[src/rtl/alu_seq_ctrl.sv]
// Sequencing controller for the ALU datapath: single-cycle logic/arith ops and an iterative shift-add MUL.
// Build option: define MUL_EARLY_EXIT_EN to end MUL as soon as the remaining multiplier bits are zero.
//
// state  | meaning
// S_IDLE | waiting for start; op and operands latched on the accepting edge
// S_EXEC | one-cycle compute of AND/OR/ADD/SUB/SLT/invalid
// S_MUL  | one shift-add iteration per cycle through the shared adder
// S_DONE | one-cycle done pulse, then back to idle
module alu_seq_ctrl #(
  parameter int WIDTH = 32
) (
  input  logic             clk,
  input  logic             reset,
  input  logic             start,
  input  logic [2:0]       op,
  input  logic [WIDTH-1:0] A,
  input  logic [WIDTH-1:0] B,
  output logic             busy,
  output logic             done,
  output logic [WIDTH-1:0] Result,
  output logic [WIDTH-1:0] ResultHi,
  output logic             Zero,
  output logic             Overflow,
  output logic             InvalidOp
);

  localparam int CW = $clog2(WIDTH);
  localparam logic [CW-1:0] LAST = CW'(WIDTH - 1);
  localparam logic [2:0] OP_AND = 3'b000;
  localparam logic [2:0] OP_OR  = 3'b001;
  localparam logic [2:0] OP_ADD = 3'b010;
  localparam logic [2:0] OP_SUB = 3'b011;
  localparam logic [2:0] OP_SLT = 3'b100;
  localparam logic [2:0] OP_MUL = 3'b101;

  typedef enum logic [1:0] {S_IDLE, S_EXEC, S_MUL, S_DONE} state_t;

  state_t             r_state;
  state_t             w_state_nxt;
  logic [2:0]         r_op;
  logic [WIDTH-1:0]   r_a;
  logic [WIDTH-1:0]   r_b;
  logic [2*WIDTH-1:0] r_p;
  logic [CW-1:0]      r_cnt;
  logic [WIDTH-1:0]   r_res;
  logic [WIDTH-1:0]   r_res_hi;
  logic               r_zero;
  logic               r_ovf;
  logic               r_inv;

  logic               w_is_mul;
  logic               w_is_sub;
  logic [WIDTH-1:0]   w_add_a;
  logic [WIDTH-1:0]   w_add_b;
  logic               w_add_ci;
  logic [WIDTH:0]     w_sum;
  logic               w_add_ovf;
  logic               w_slt;
  logic [2*WIDTH-1:0] w_p_next;
  logic [2*WIDTH-1:0] w_p_final;
  logic [WIDTH-1:0]   w_q_next;
  logic               w_mul_last;
  logic [WIDTH-1:0]   w_ex_res;
  logic               w_ex_ovf;
  logic               w_ex_inv;

  // One adder serves both ADD/SUB and the MUL partial-product accumulate.
  assign w_is_mul  = (r_state == S_MUL);
  assign w_is_sub  = (r_op == OP_SUB);
  assign w_add_a   = w_is_mul ? r_p[2*WIDTH-1:WIDTH] : r_a;
  assign w_add_b   = w_is_mul ? (r_b[0] ? r_a : '0) : (w_is_sub ? ~r_b : r_b);
  assign w_add_ci  = !w_is_mul && w_is_sub;
  assign w_sum     = {1'b0, w_add_a} + {1'b0, w_add_b} + {{WIDTH{1'b0}}, w_add_ci};
  assign w_add_ovf = (w_add_a[WIDTH-1] == w_add_b[WIDTH-1]) && (w_sum[WIDTH-1] != w_add_a[WIDTH-1]);
  assign w_slt     = ($signed(r_a) < $signed(r_b));

  assign w_p_next  = {w_sum, r_p[WIDTH-1:1]};
  assign w_q_next  = r_b >> 1;

`ifdef MUL_EARLY_EXIT_EN
  // Remaining iterations would only shift P, so apply that shift in one go.
  assign w_mul_last = (r_cnt == LAST) || (w_q_next == '0);
  assign w_p_final  = w_p_next >> (LAST - r_cnt);
`else
  assign w_mul_last = (r_cnt == LAST);
  assign w_p_final  = w_p_next;
`endif

  always_comb begin
    w_ex_res = '0;
    w_ex_ovf = 1'b0;
    w_ex_inv = 1'b0;
    case (r_op)
      OP_AND:  w_ex_res = r_a & r_b;
      OP_OR:   w_ex_res = r_a | r_b;
      OP_ADD,
      OP_SUB: begin
        w_ex_res = w_sum[WIDTH-1:0];
        w_ex_ovf = w_add_ovf;
      end
      OP_SLT:  w_ex_res = {{(WIDTH-1){1'b0}}, w_slt};
      3'b110,
      3'b111:  w_ex_inv = 1'b1;
      default: w_ex_res = '0;
    endcase
  end

  always_ff @(posedge clk) begin
    if (reset) r_state <= S_IDLE;
    else       r_state <= w_state_nxt;
  end

  always_comb begin
    w_state_nxt = r_state;
    case (r_state)
      S_IDLE:  if (start) w_state_nxt = (op == OP_MUL) ? S_MUL : S_EXEC;
      S_EXEC:  w_state_nxt = S_DONE;
      S_MUL:   if (w_mul_last) w_state_nxt = S_DONE;
      S_DONE:  w_state_nxt = S_IDLE;
      default: w_state_nxt = S_IDLE;
    endcase
  end

  always_comb begin
    busy = (r_state == S_EXEC) || (r_state == S_MUL);
    done = (r_state == S_DONE);
  end

  always_ff @(posedge clk) begin
    if (reset) begin
      r_op     <= '0;
      r_a      <= '0;
      r_b      <= '0;
      r_p      <= '0;
      r_cnt    <= '0;
      r_res    <= '0;
      r_res_hi <= '0;
      r_zero   <= 1'b0;
      r_ovf    <= 1'b0;
      r_inv    <= 1'b0;
    end else begin
      case (r_state)
        S_IDLE: begin
          if (start) begin
            r_op  <= op;
            r_a   <= A;
            r_b   <= B;
            r_p   <= '0;
            r_cnt <= '0;
          end
        end
        S_EXEC: begin
          r_res    <= w_ex_res;
          r_res_hi <= '0;
          r_zero   <= (w_ex_res == '0);
          r_ovf    <= w_ex_ovf;
          r_inv    <= w_ex_inv;
        end
        S_MUL: begin
          r_p   <= w_p_next;
          r_b   <= w_q_next;
          r_cnt <= r_cnt + 1'b1;
          if (w_mul_last) begin
            r_res    <= w_p_final[WIDTH-1:0];
            r_res_hi <= w_p_final[2*WIDTH-1:WIDTH];
            r_zero   <= (w_p_final == '0);
            r_ovf    <= 1'b0;
            r_inv    <= 1'b0;
          end
        end
        default: ;
      endcase
    end
  end

  assign Result    = r_res;
  assign ResultHi  = r_res_hi;
  assign Zero      = r_zero;
  assign Overflow  = r_ovf;
  assign InvalidOp = r_inv;

endmodule

[config.mk]
export PLATFORM = asap7
export DESIGN_NAME = alu_seq_ctrl
export DESIGN_NICKNAME = d
export VERILOG_FILES = /design/src/rtl/alu_seq_ctrl.sv
export SDC_FILE = /design/constraint.sdc
export NUM_CORES = 1
export LEC_CHECK = 0
export BUFFER_PORTS_ARGS = -buffer_cell BUFx2_ASAP7_75t_R
export CAP_MARGIN = 20
export CORE_MARGIN = 2
export CORE_UTILIZATION = 52
export CORNER = TC
export DETAILED_ROUTE_END_ITERATION = 8
export HOLD_SLACK_MARGIN = 2.0
export MAX_ROUTING_LAYER = M5
export PLACE_DENSITY_LB_ADDON = 0.1
export SLEW_MARGIN = 20
export SYNTH_ARGS = -nofsm -noshare
export SYNTH_HDL_FRONTEND = slang
export SYNTH_SLANG_ARGS = --single-unit
[constraint.sdc]
# times in ps, capacitances in fF
create_clock -name clk -period 980 [get_ports clk]
set_input_delay 294 -clock clk [delete_from_list [all_inputs] [get_ports clk]]
set_output_delay 294 -clock clk [all_outputs]
set_load 5 [all_outputs]
==> impl_metrics.yaml, run 1 <==
worst_setup_path:
  critPathSlowestCell: "INVx2"
  worstSetupEndpointType: "flip-flop"
  cp.depth: 16
  crit_family: "simple AND/OR/NAND/NOR gates"
  path_class: "reg -> reg"
  reg2reg_depth: 16
  setup.worst_path.start: "r_op[1]"
  cpPeakStageDelay_ps: 114
  required_ps: 1070
  crit_arrival_ps: 971
  crit_chain: "BUFx6f > INVx2 > BUFx6f > AO32x1 > OA211x2 > AO21x1 > AND4x2 > AO22x2 > OR5x1 > AND5x1 > OR4x1 > OR5x1 > OR4x1 > NOR3x1 > AND5x1 > OA21x2"
  worstSetupStartpointType: "flip-flop"
  critPathMaxFanout: 79
  r2r-start: "r_op[1]"
  critPathBufInv: 3
cts:
  clk_pin_slew_ps: 16
  post_cts_resized: 0
  cts.sinks: 204
  tritoncts: "built"
  cts.hold.buffers_added: 0
  cts-root-buf: "BUFx4"
  clock_latency_ps: 103
  cts_buffer_depth: 3
  htreeDepth: 1
  numCtsBuffers: 26
  cts_setup_buffers: 0
power_and_ir_drop:
  p_int_mw: 0.574
  pwr-share-clk_pct: 23.5
  p_sw_mw: 0.355
  cellPowerDensity_nw_per_um2: 3790
  power_frac_seq_pct: 33.4
  combPwrFrac_pct: 43.1
  p_leak_nw: 211
  switching_share_pct: 38.2
  ir_worst_vdd_v: 0.00238
sta:
  drv_slew: 0
  grt_setup_unrepaired: "no"
  tightest_slew_ps: 270
  max_freq_ghz: 1.13
  finalHoldViolCount: 0
  setup_viol: 0
  setup_ws_ps: 98.4
  timing.final.crit_share_pct: 90.0
  period_needed_ps: 882
  skew_ps: 7.33
  tns_ps: 0
  relSlewSlack_pct: 15.7
detailed_routing:
  drcViolationCount: 0
  vias: 18321
  wl_per_cell_microns: 3.10
  ant_nets: 0
  drtIter0Drc: 533
  drtPass1Iterations: 4
  routed_wl_microns: 6290
  via_per_inst: 9.03
yosys:
  syn_area_sq_um: 236
  synth_area_leaders: "DFFHQNx1 (25%), OAI22x1 (6.0%), OA211x2 (5.5%), BUFx2 (5.1%), AND2x2 (4.7%)"
  synth_cell_types: 50
  ys_async_sr_fraction_pct: 0
  synth.most_common_cell: "DFFHQNx1"
  ys_warn_count: 1
  syn_nets: 1932
  seq_area_frac_synth_pct: 25.2
  yosysTopAreaCell: "DFFHQNx1"
  synth_top_area_share_pct: 25.2
  syn-mean-instance-area_sq_um: 0.127
  synthFlopType: "DFFHQNx1"
  ys_ff_latch: 204
  synthCells: 1860
  synth_common_cells: "DFFHQNx1 (204), BUFx2 (164), INVx1 (130)"
place:
  dpl_worst_slack_ps: 182
  place_hpwl_microns: 4520
  dp_cells: 1983
  place_congestion: 0.685
  numPortBuffers: 138
worst_hold_path:
  hp-start: "Result[19]"
  hold_class: "reg -> reg"
  min_delay_path_depth: 1
layout:
  final_cells: 2030
  num_antenna_cells: 0
  drive_above_1_share_pct: 41.4
  syn_to_final_growth_pct: 3.80
  final_nets: 1928
grt:
  track_usage_pct: 14.5
  grt_pass1_vias: 15580
  grt_overflow: 0
  grt_max_degree: 97
  grt_first_pass_wirelength_microns: 9250
floorplan:
  die_h_microns: 25.3
  design.core.area_sq_um: 447
  die-area_sq_um: 641
  start_util_pct: 52.9
  ioPinCount: 139
  die_x_microns: 25.3
  fp-row-count: 78
job:
  cap_violations: 0
status:
  outcome: "completed"
## cells in the final DEF (no fill, tap or decap), types with 16 or more instances in the layout
cell type | Yosys | layout
OAI21x1 | 41 | 41
NOR2x1 | 61 | 61
AND3x1 | 55 | 55
AO31x2 | 17 | 17
MAJx2 | 62 | 62
OA33x2 | 16 | 16
BUFx8 | 0 | 24
OR4x1 | 27 | 27
OR2x2 | 27 | 27
AO21x1 | 118 | 118
OR3x1 | 48 | 48
BUFx2 | 164 | 145
INVx1 | 130 | 129
OA31x2 | 37 | 37
AO32x1 | 16 | 16
XNOR2x2 | 36 | 36
AND4x1 | 37 | 37
XOR2x2 | 38 | 38
AOI211x1 | 47 | 47
NAND2x1 | 115 | 115
DFFHQNx1 | 204 | 201
AND2x2 | 127 | 127
OA211x2 | 111 | 111
OAI22x1 | 98 | 98
OA21x2 | 66 | 66
AOI21x1 | 41 | 41
## final timing paths
check	to	slack [ps]
worst max-delay path	Zero	98
worst min register to register	Result[19]	59
worst min-delay path	Result[19]	59
worst max register to register	Zero	98
## layer usage
metal	vias to the layer above	GRT usage, %	part of all wire (%)	routed length, microns
M7	-	-	0	0
M6	0	-	0	0
M5	0	1.86	2.3	144
M4	124	3.52	12	779
M3	1282	20.0	43	2730
M2	10144	29.3	42	2630
M1	6771	-	-	-
## registers in the layout, summed over array words and instances, names as in the netlist
register   cells
InvalidOp      1
r_p           63
r_a           32
Zero           1
r_cnt          5
Result        32
r_b           32
Overflow       1
r_op           3
r_state        2
ResultHi      32
## logic make-up after synthesis
group | after synthesis | share of synthesized area (%)
compound gates | 661 | 36.7
simple gates | 531 | 20.6
buf+inv | 326 | 8.86
flops | 204 | 25.2
xor+xnor | 74 | 5.02
fa+ha+maj | 64 | 3.61
## cell type report
| type | instances | area [sq um] |
|---|---|---|
| clock buffer | 45 | 6.65 |
| multi-input combinational | 1330 | 156 |
| fill | 2396 | 202 |
| clock inverter | 1 | 0.0729 |
| inverter | 135 | 6.05 |
| tap | 156 | 4.55 |
| timing repair buffer | 159 | 12.5 |
| sequential | 204 | 59.5 |
## power by group through the flow
stage	clock network (mW)	logic [mW]	registers [mW]
2_1_floorplan	0	0.365	0.298
3_3_place_gp	0	0.394	0.317
3_5_place_dp	0	0.395	0.317
4_1_cts	0.221	0.396	0.310
5_1_grt	0.229	0.414	0.311
6_report	0.219	0.400	0.310
## metrics by stage
stage / power [mW] / util [%] / hold slack, ps / cell area, sq um
CTS: 0.926 / 54.8 / 59.1 / 245
floorplan: 0.664 / - / 56.4 / 236
global placement: 0.711 / 53.3 / 58.5 / 238
detailed placement: 0.713 / 53.3 / 58.8 / 238
global route: 0.955 / 54.9 / 61.0 / 245
finish: 0.929 / 54.9 / 58.9 / 245
Power figures use the tool's default switching activity.
==> inputs of run 2 (changes only) <==
--- a/config.mk
+++ b/config.mk
@@ -13,7 +13,7 @@
 export DETAILED_ROUTE_END_ITERATION = 8
 export HOLD_SLACK_MARGIN = 2.0
 export MAX_ROUTING_LAYER = M5
-export PLACE_DENSITY_LB_ADDON = 0.1
+export PLACE_DENSITY = 0.72
 export SLEW_MARGIN = 20
 export SYNTH_ARGS = -nofsm -noshare
 export SYNTH_HDL_FRONTEND = slang
==> run 2 against run 1 <==
Net effect: cell area shrank 0.18%; sequential cell count is the same; clock-buffer cell count shrank 3; die area is the same; setup slack gained 7.9 ps; utilization shrank 0.098 points; combinational power is essentially flat; sequential share of layout area is essentially flat; global-route usage shrank 0.27 points; sequential power is essentially flat; clock skew grew 1.2 ps; clock power shrank 5%; critical endpoint is now busy; largest cell class unchanged; highest routed layer unchanged.
==> impl_metrics.yaml, run 2 (synthesized netlist as in run 1, its figures left out) <==
detailed_routing:
  routed_wl_microns: 6180
  wl_per_cell_microns: 3.04
  drtIter0Drc: 712
  drtPass1Iterations: 4
  wl_m2_microns: 2440
  m4WireLength_microns: 872
  m3_length_microns: 2720
  vias: 18432
  via_per_inst: 9.08
  drcViolationCount: 0
  ant_nets: 0
worst_hold_path:
  min_to: "Result[29]"
  hp-start: "Result[29]"
  hold_class: "reg -> reg"
  min_delay_path_depth: 1
worst_setup_path:
  reg2reg_depth: 16
  path_class: "reg -> out"
  worstSetupEndpointType: "output port"
  worstSetupStartpointType: "flip-flop"
  critPathMaxFanout: 105
  crit_arrival_ps: 580
  r2r_setup_slack_ps: 143
  setup.worst_path.start: "r_state[0]"
  required_ps: 686
  r2r-start: "r_op[1]"
  r2r-end: "Zero"
sta:
  period_needed_ps: 874
  timing.final.crit_share_pct: 89.2
  max_freq_ghz: 1.14
  grt_setup_unrepaired: "no"
  finalHoldViolCount: 0
  setup_viol: 0
  drv_slew: 0
  hold-worst-slack_ps: 58.8
  relSlewSlack_pct: 10.3
  skew_ps: 8.53
  tns_ps: 0
  tightest_slew_ps: 287
  setup_ws_ps: 106
floorplan:
  design.core.area_sq_um: 447
  start_util_pct: 52.9
  die_x_microns: 25.3
  fp-row-count: 78
  die-area_sq_um: 641
  ioPinCount: 139
  die_h_microns: 25.3
power_and_ir_drop:
  totalPowerFinal_mw: 0.916
  cellPowerDensity_nw_per_um2: 3740
  ir_worst_vdd_v: 0.00183
  p_leak_nw: 210
layout:
  fin_util_pct: 54.8
  final_cell_mix: "DFFHQNx1 (201), BUFx2 (148), INVx1 (129)"
  final_nets: 1928
  drive_above_1_share_pct: 41.3
  mostFrequentLayoutCell: "DFFHQNx1"
  largest_reg_flops: 63
  regMostFlops: "r_p"
  syn_to_final_growth_pct: 3.61
  num_antenna_cells: 0
cts:
  cts.hold.buffers_added: 0
  numCtsBuffers: 25
  cts_buffer_depth: 3
  cts-root-buf: "BUFx4"
  clk_pin_slew_ps: 16
  post_cts_resized: 0
  cts.sinks: 204
  htreeDepth: 1
  clock_latency_ps: 102
  cts_setup_buffers: 0
  tritoncts: "built"
grt:
  grt_first_pass_wirelength_microns: 9150
  grt_overflow: 0
  grt_max_degree: 106
  grt_pass1_vias: 15619
  track_usage_pct: 14.3
place:
  place_hpwl_microns: 4470
  numPortBuffers: 138
  place_congestion: 0.698
  dpl_worst_slack_ps: 179
status:
  outcome: "completed"
job:
  cap_violations: 0
## run 2: cell count changes in the layout (fill, tap and decap cells not counted)
cell | before | now
BUFx2 | 145 | 148
BUFx4f | 7 | 5
BUFx8 | 24 | 22
BUFx10 | 4 | 3
BUFx16f | 1 | 0
BUFx24 | 0 | 1
BUFx3 | 13 | 14
BUFx6f | 7 | 6
INVx3 | 3 | 4
## run 2: final cells by class
| class | instances | area (sq um) |
|---|---|---|
| fill | 2323 | 202 |
| tap | 156 | 4.55 |
| inverter | 135 | 6.05 |
| clock buffer | 42 | 6.11 |
| sequential | 204 | 59.5 |
| timing repair buffer | 160 | 12.6 |
| clock inverter | 2 | 0.146 |
| multi-input combinational | 1330 | 156 |
## run 2: how the worst max path moves through the flow
stage            to  slack [ps]  cells after the start
6_report       busy         106                      5
5_1_grt        busy         120                      5
4_1_cts        busy         175                      5
3_5_place_dp   Zero         179                     18
3_3_place_gp   Zero         188                     18
2_1_floorplan  Zero         136                     24
## run 2: per-stage QoR
step,instance area (sq um),std cells
after floorplan,236,1860
after global placement,239,1985
after detailed placement,239,1985
after CTS,245,2029
after global routing,245,2029
final,245,2029
## run 2: routing by layer
layer | vias to the layer above | global-route usage (%) | share of wire, %
M4 | 125 | 3.75 | 14
M3 | 1459 | 19.9 | 44
M5 | 0 | 1.72 | 2.2
M1 | 6770 | - | -
M2 | 10078 | 28.1 | 40
M7 | - | - | 0
M6 | 0 | - | 0
## run 2: report_power, final
group | leakage (nW) | switching, mW | internal, mW
registers | 45.6 | 0.0304 | 0.277
logic | 157 | 0.230 | 0.172
clock network | 8.15 | 0.0913 | 0.115
total | 210 | 0.351 | 0.564
## run 2: critical path: stages (launching register included)
cell and delay, ps:
DFFHQNx2 63, BUFx3 67, NAND2x1 96, BUFx10 64
NAND2x1 50, BUFx2 38
==> inputs of run 3 (changes only) <==
--- a/config.mk
+++ b/config.mk
@@ -14,7 +14,9 @@
 export HOLD_SLACK_MARGIN = 2.0
 export MAX_ROUTING_LAYER = M5
 export PLACE_DENSITY = 0.72
+export RECOVER_POWER = 100
 export SLEW_MARGIN = 20
 export SYNTH_ARGS = -nofsm -noshare
 export SYNTH_HDL_FRONTEND = slang
 export SYNTH_SLANG_ARGS = --single-unit
+export TNS_END_PERCENT = 10
==> run 3 against run 2 <==
Net effect: the run now ends with max-capacitance violations, max-slew violations unresolved; clock skew fell by 0.76 ps; largest power group unchanged; fmax fell by 3.8%; clock power barely moved.
==> impl_metrics.yaml, run 3 (synthesized netlist as in run 1, its figures left out) <==
grt:
  grt_pass1_vias: 15619
  track_usage_pct: 14.3
  grt_overflow: 0
  grt_max_degree: 106
  grt_first_pass_wirelength_microns: 9150
detailed_routing:
  wl_m2_microns: 2450
  m3_length_microns: 2720
  routed_wl_microns: 6180
  m4WireLength_microns: 872
  vias: 18488
  via_per_inst: 9.11
  drtPass1Iterations: 4
  drtIter0Drc: 769
  wl_per_cell_microns: 3.05
  drcViolationCount: 0
  ant_nets: 0
sta:
  relSlewSlack_pct: -65.6
  finalHoldViolCount: 0
  period_needed_ps: 908
  timing.final.crit_share_pct: 92.7
  drv_slew: 217
  grt_setup_unrepaired: "no"
  setup_ws_ps: 71.6
  tns_ps: 0
  skew_ps: 7.77
  setup_viol: 0
  tightest_slew_ps: 530
  max_freq_ghz: 1.10
floorplan:
  ioPinCount: 139
  die_x_microns: 25.3
  die-area_sq_um: 641
  design.core.area_sq_um: 447
  die_h_microns: 25.3
  fp-row-count: 78
  start_util_pct: 52.9
worst_setup_path:
  crit_family: "buffers and inverters"
  required_ps: 686
  worstSetupStartpointType: "flip-flop"
  path_class: "reg -> out"
  worstSetupEndpointType: "output port"
  crit_arrival_ps: 614
  crit_chain: "BUFx2 > NAND2x1 > BUFx10 > NAND2x1 > BUFx2"
  cpPeakStageDelay_ps: 108
  critPathBufInv: 3
  critPathMaxFanout: 105
  critPathSlowestCell: "NAND2x1"
cts:
  post_cts_resized: 0
  cts_buffer_depth: 3
  cts.sinks: 204
  numCtsBuffers: 25
  cts.hold.buffers_added: 0
  clock_latency_ps: 102
  cts-root-buf: "BUFx4"
  clk_pin_slew_ps: 16
  htreeDepth: 1
  cts_setup_buffers: 0
  tritoncts: "built"
layout:
  drive_above_1_share_pct: 41.2
  mostFrequentLayoutCell: "DFFHQNx1"
  final_nets: 1928
  design_area_sq_um: 245
  final_cells: 2029
  final_cell_mix: "DFFHQNx1 (201), BUFx2 (155), INVx1 (130)"
  num_antenna_cells: 0
  fin_util_pct: 54.7
  regMostFlops: "r_p"
  largest_reg_flops: 63
  fillers: 2323
  syn_to_final_growth_pct: 3.45
place:
  dpl_worst_slack_ps: 179
  dp_cells: 1985
  numPortBuffers: 138
  place_congestion: 0.698
  placed_area_sq_um: 239
  place_hpwl_microns: 4470
power_and_ir_drop:
  pwr-share-clk_pct: 22.5
  cellPowerDensity_nw_per_um2: 3750
  power_frac_seq_pct: 33.5
  switching_share_pct: 38.3
  p_leak_nw: 209
  p_int_mw: 0.566
  p_sw_mw: 0.352
  combPwrFrac_pct: 44.0
  ir_worst_vdd_v: 0.00184
job:
  cap_violations: 1
status:
  violations: "max-capacitance violations, max-slew violations"
  outcome: "finished with violations"
worst_hold_path:
  hold_class: "reg -> reg"
## run 3: power by group through the flow
stage	Combinational (mW)	Clock, mW	Sequential [mW]
after floorplan	0.365	0	0.298
after CTS	0.397	0.208	0.307
after global placement	0.393	0	0.315
after detailed placement	0.396	0	0.315
final	0.403	0.207	0.308
after global routing	0.416	0.217	0.309
## run 3: worst reg2reg max path, delay by kind of cell (launching register included)
kind | cells | stage delay (ps)
buffers and inverters | 3 | 341
AOI/OAI and AO/OA | 4 | 326
DFF | 1 | 62
and+or+nand+nor | 1 | 139
## run 3: path summary, 6_finish.rpt
check,startpoint,to,slack (ps),cells after the start
max reg2reg,r_state[0],Result[2],104,8
min reg2reg,Result[29],Result[29],59,1
min,Result[29],Result[29],59,1
max,r_state[0],busy,72,5
## run 3: per-stage QoR
stage / hold slack [ps] / total power, mW
floorplan: 56.4 / 0.664
global placement: 58.5 / 0.708
detailed placement: 58.9 / 0.711
CTS: 59.2 / 0.912
global route: 60.5 / 0.942
finish: 58.8 / 0.918
## run 3: metal layers
metal | vias up | part of all wire [%] | global-route usage (%)
M3 | 1418 | 44 | 19.9
M5 | 0 | 2.2 | 1.72
M7 | - | 0 | -
M1 | 6770 | - | -
M6 | 0 | 0 | -
M4 | 128 | 14 | 3.75
M2 | 10172 | 40 | 28.1
## run 3: layout make-up
class | instances | area (sq um) | area share (%)
timing repair buffer | 160 | 12.2 | 5.00
clock buffer | 42 | 6.11 | 2.50
inverter | 135 | 6.02 | 2.46
sequential | 204 | 59.5 | 24.3
clock inverter | 2 | 0.146 | 0.0596
multi-input combinational | 1330 | 156 | 63.8
tap | 156 | 4.55 | 1.86
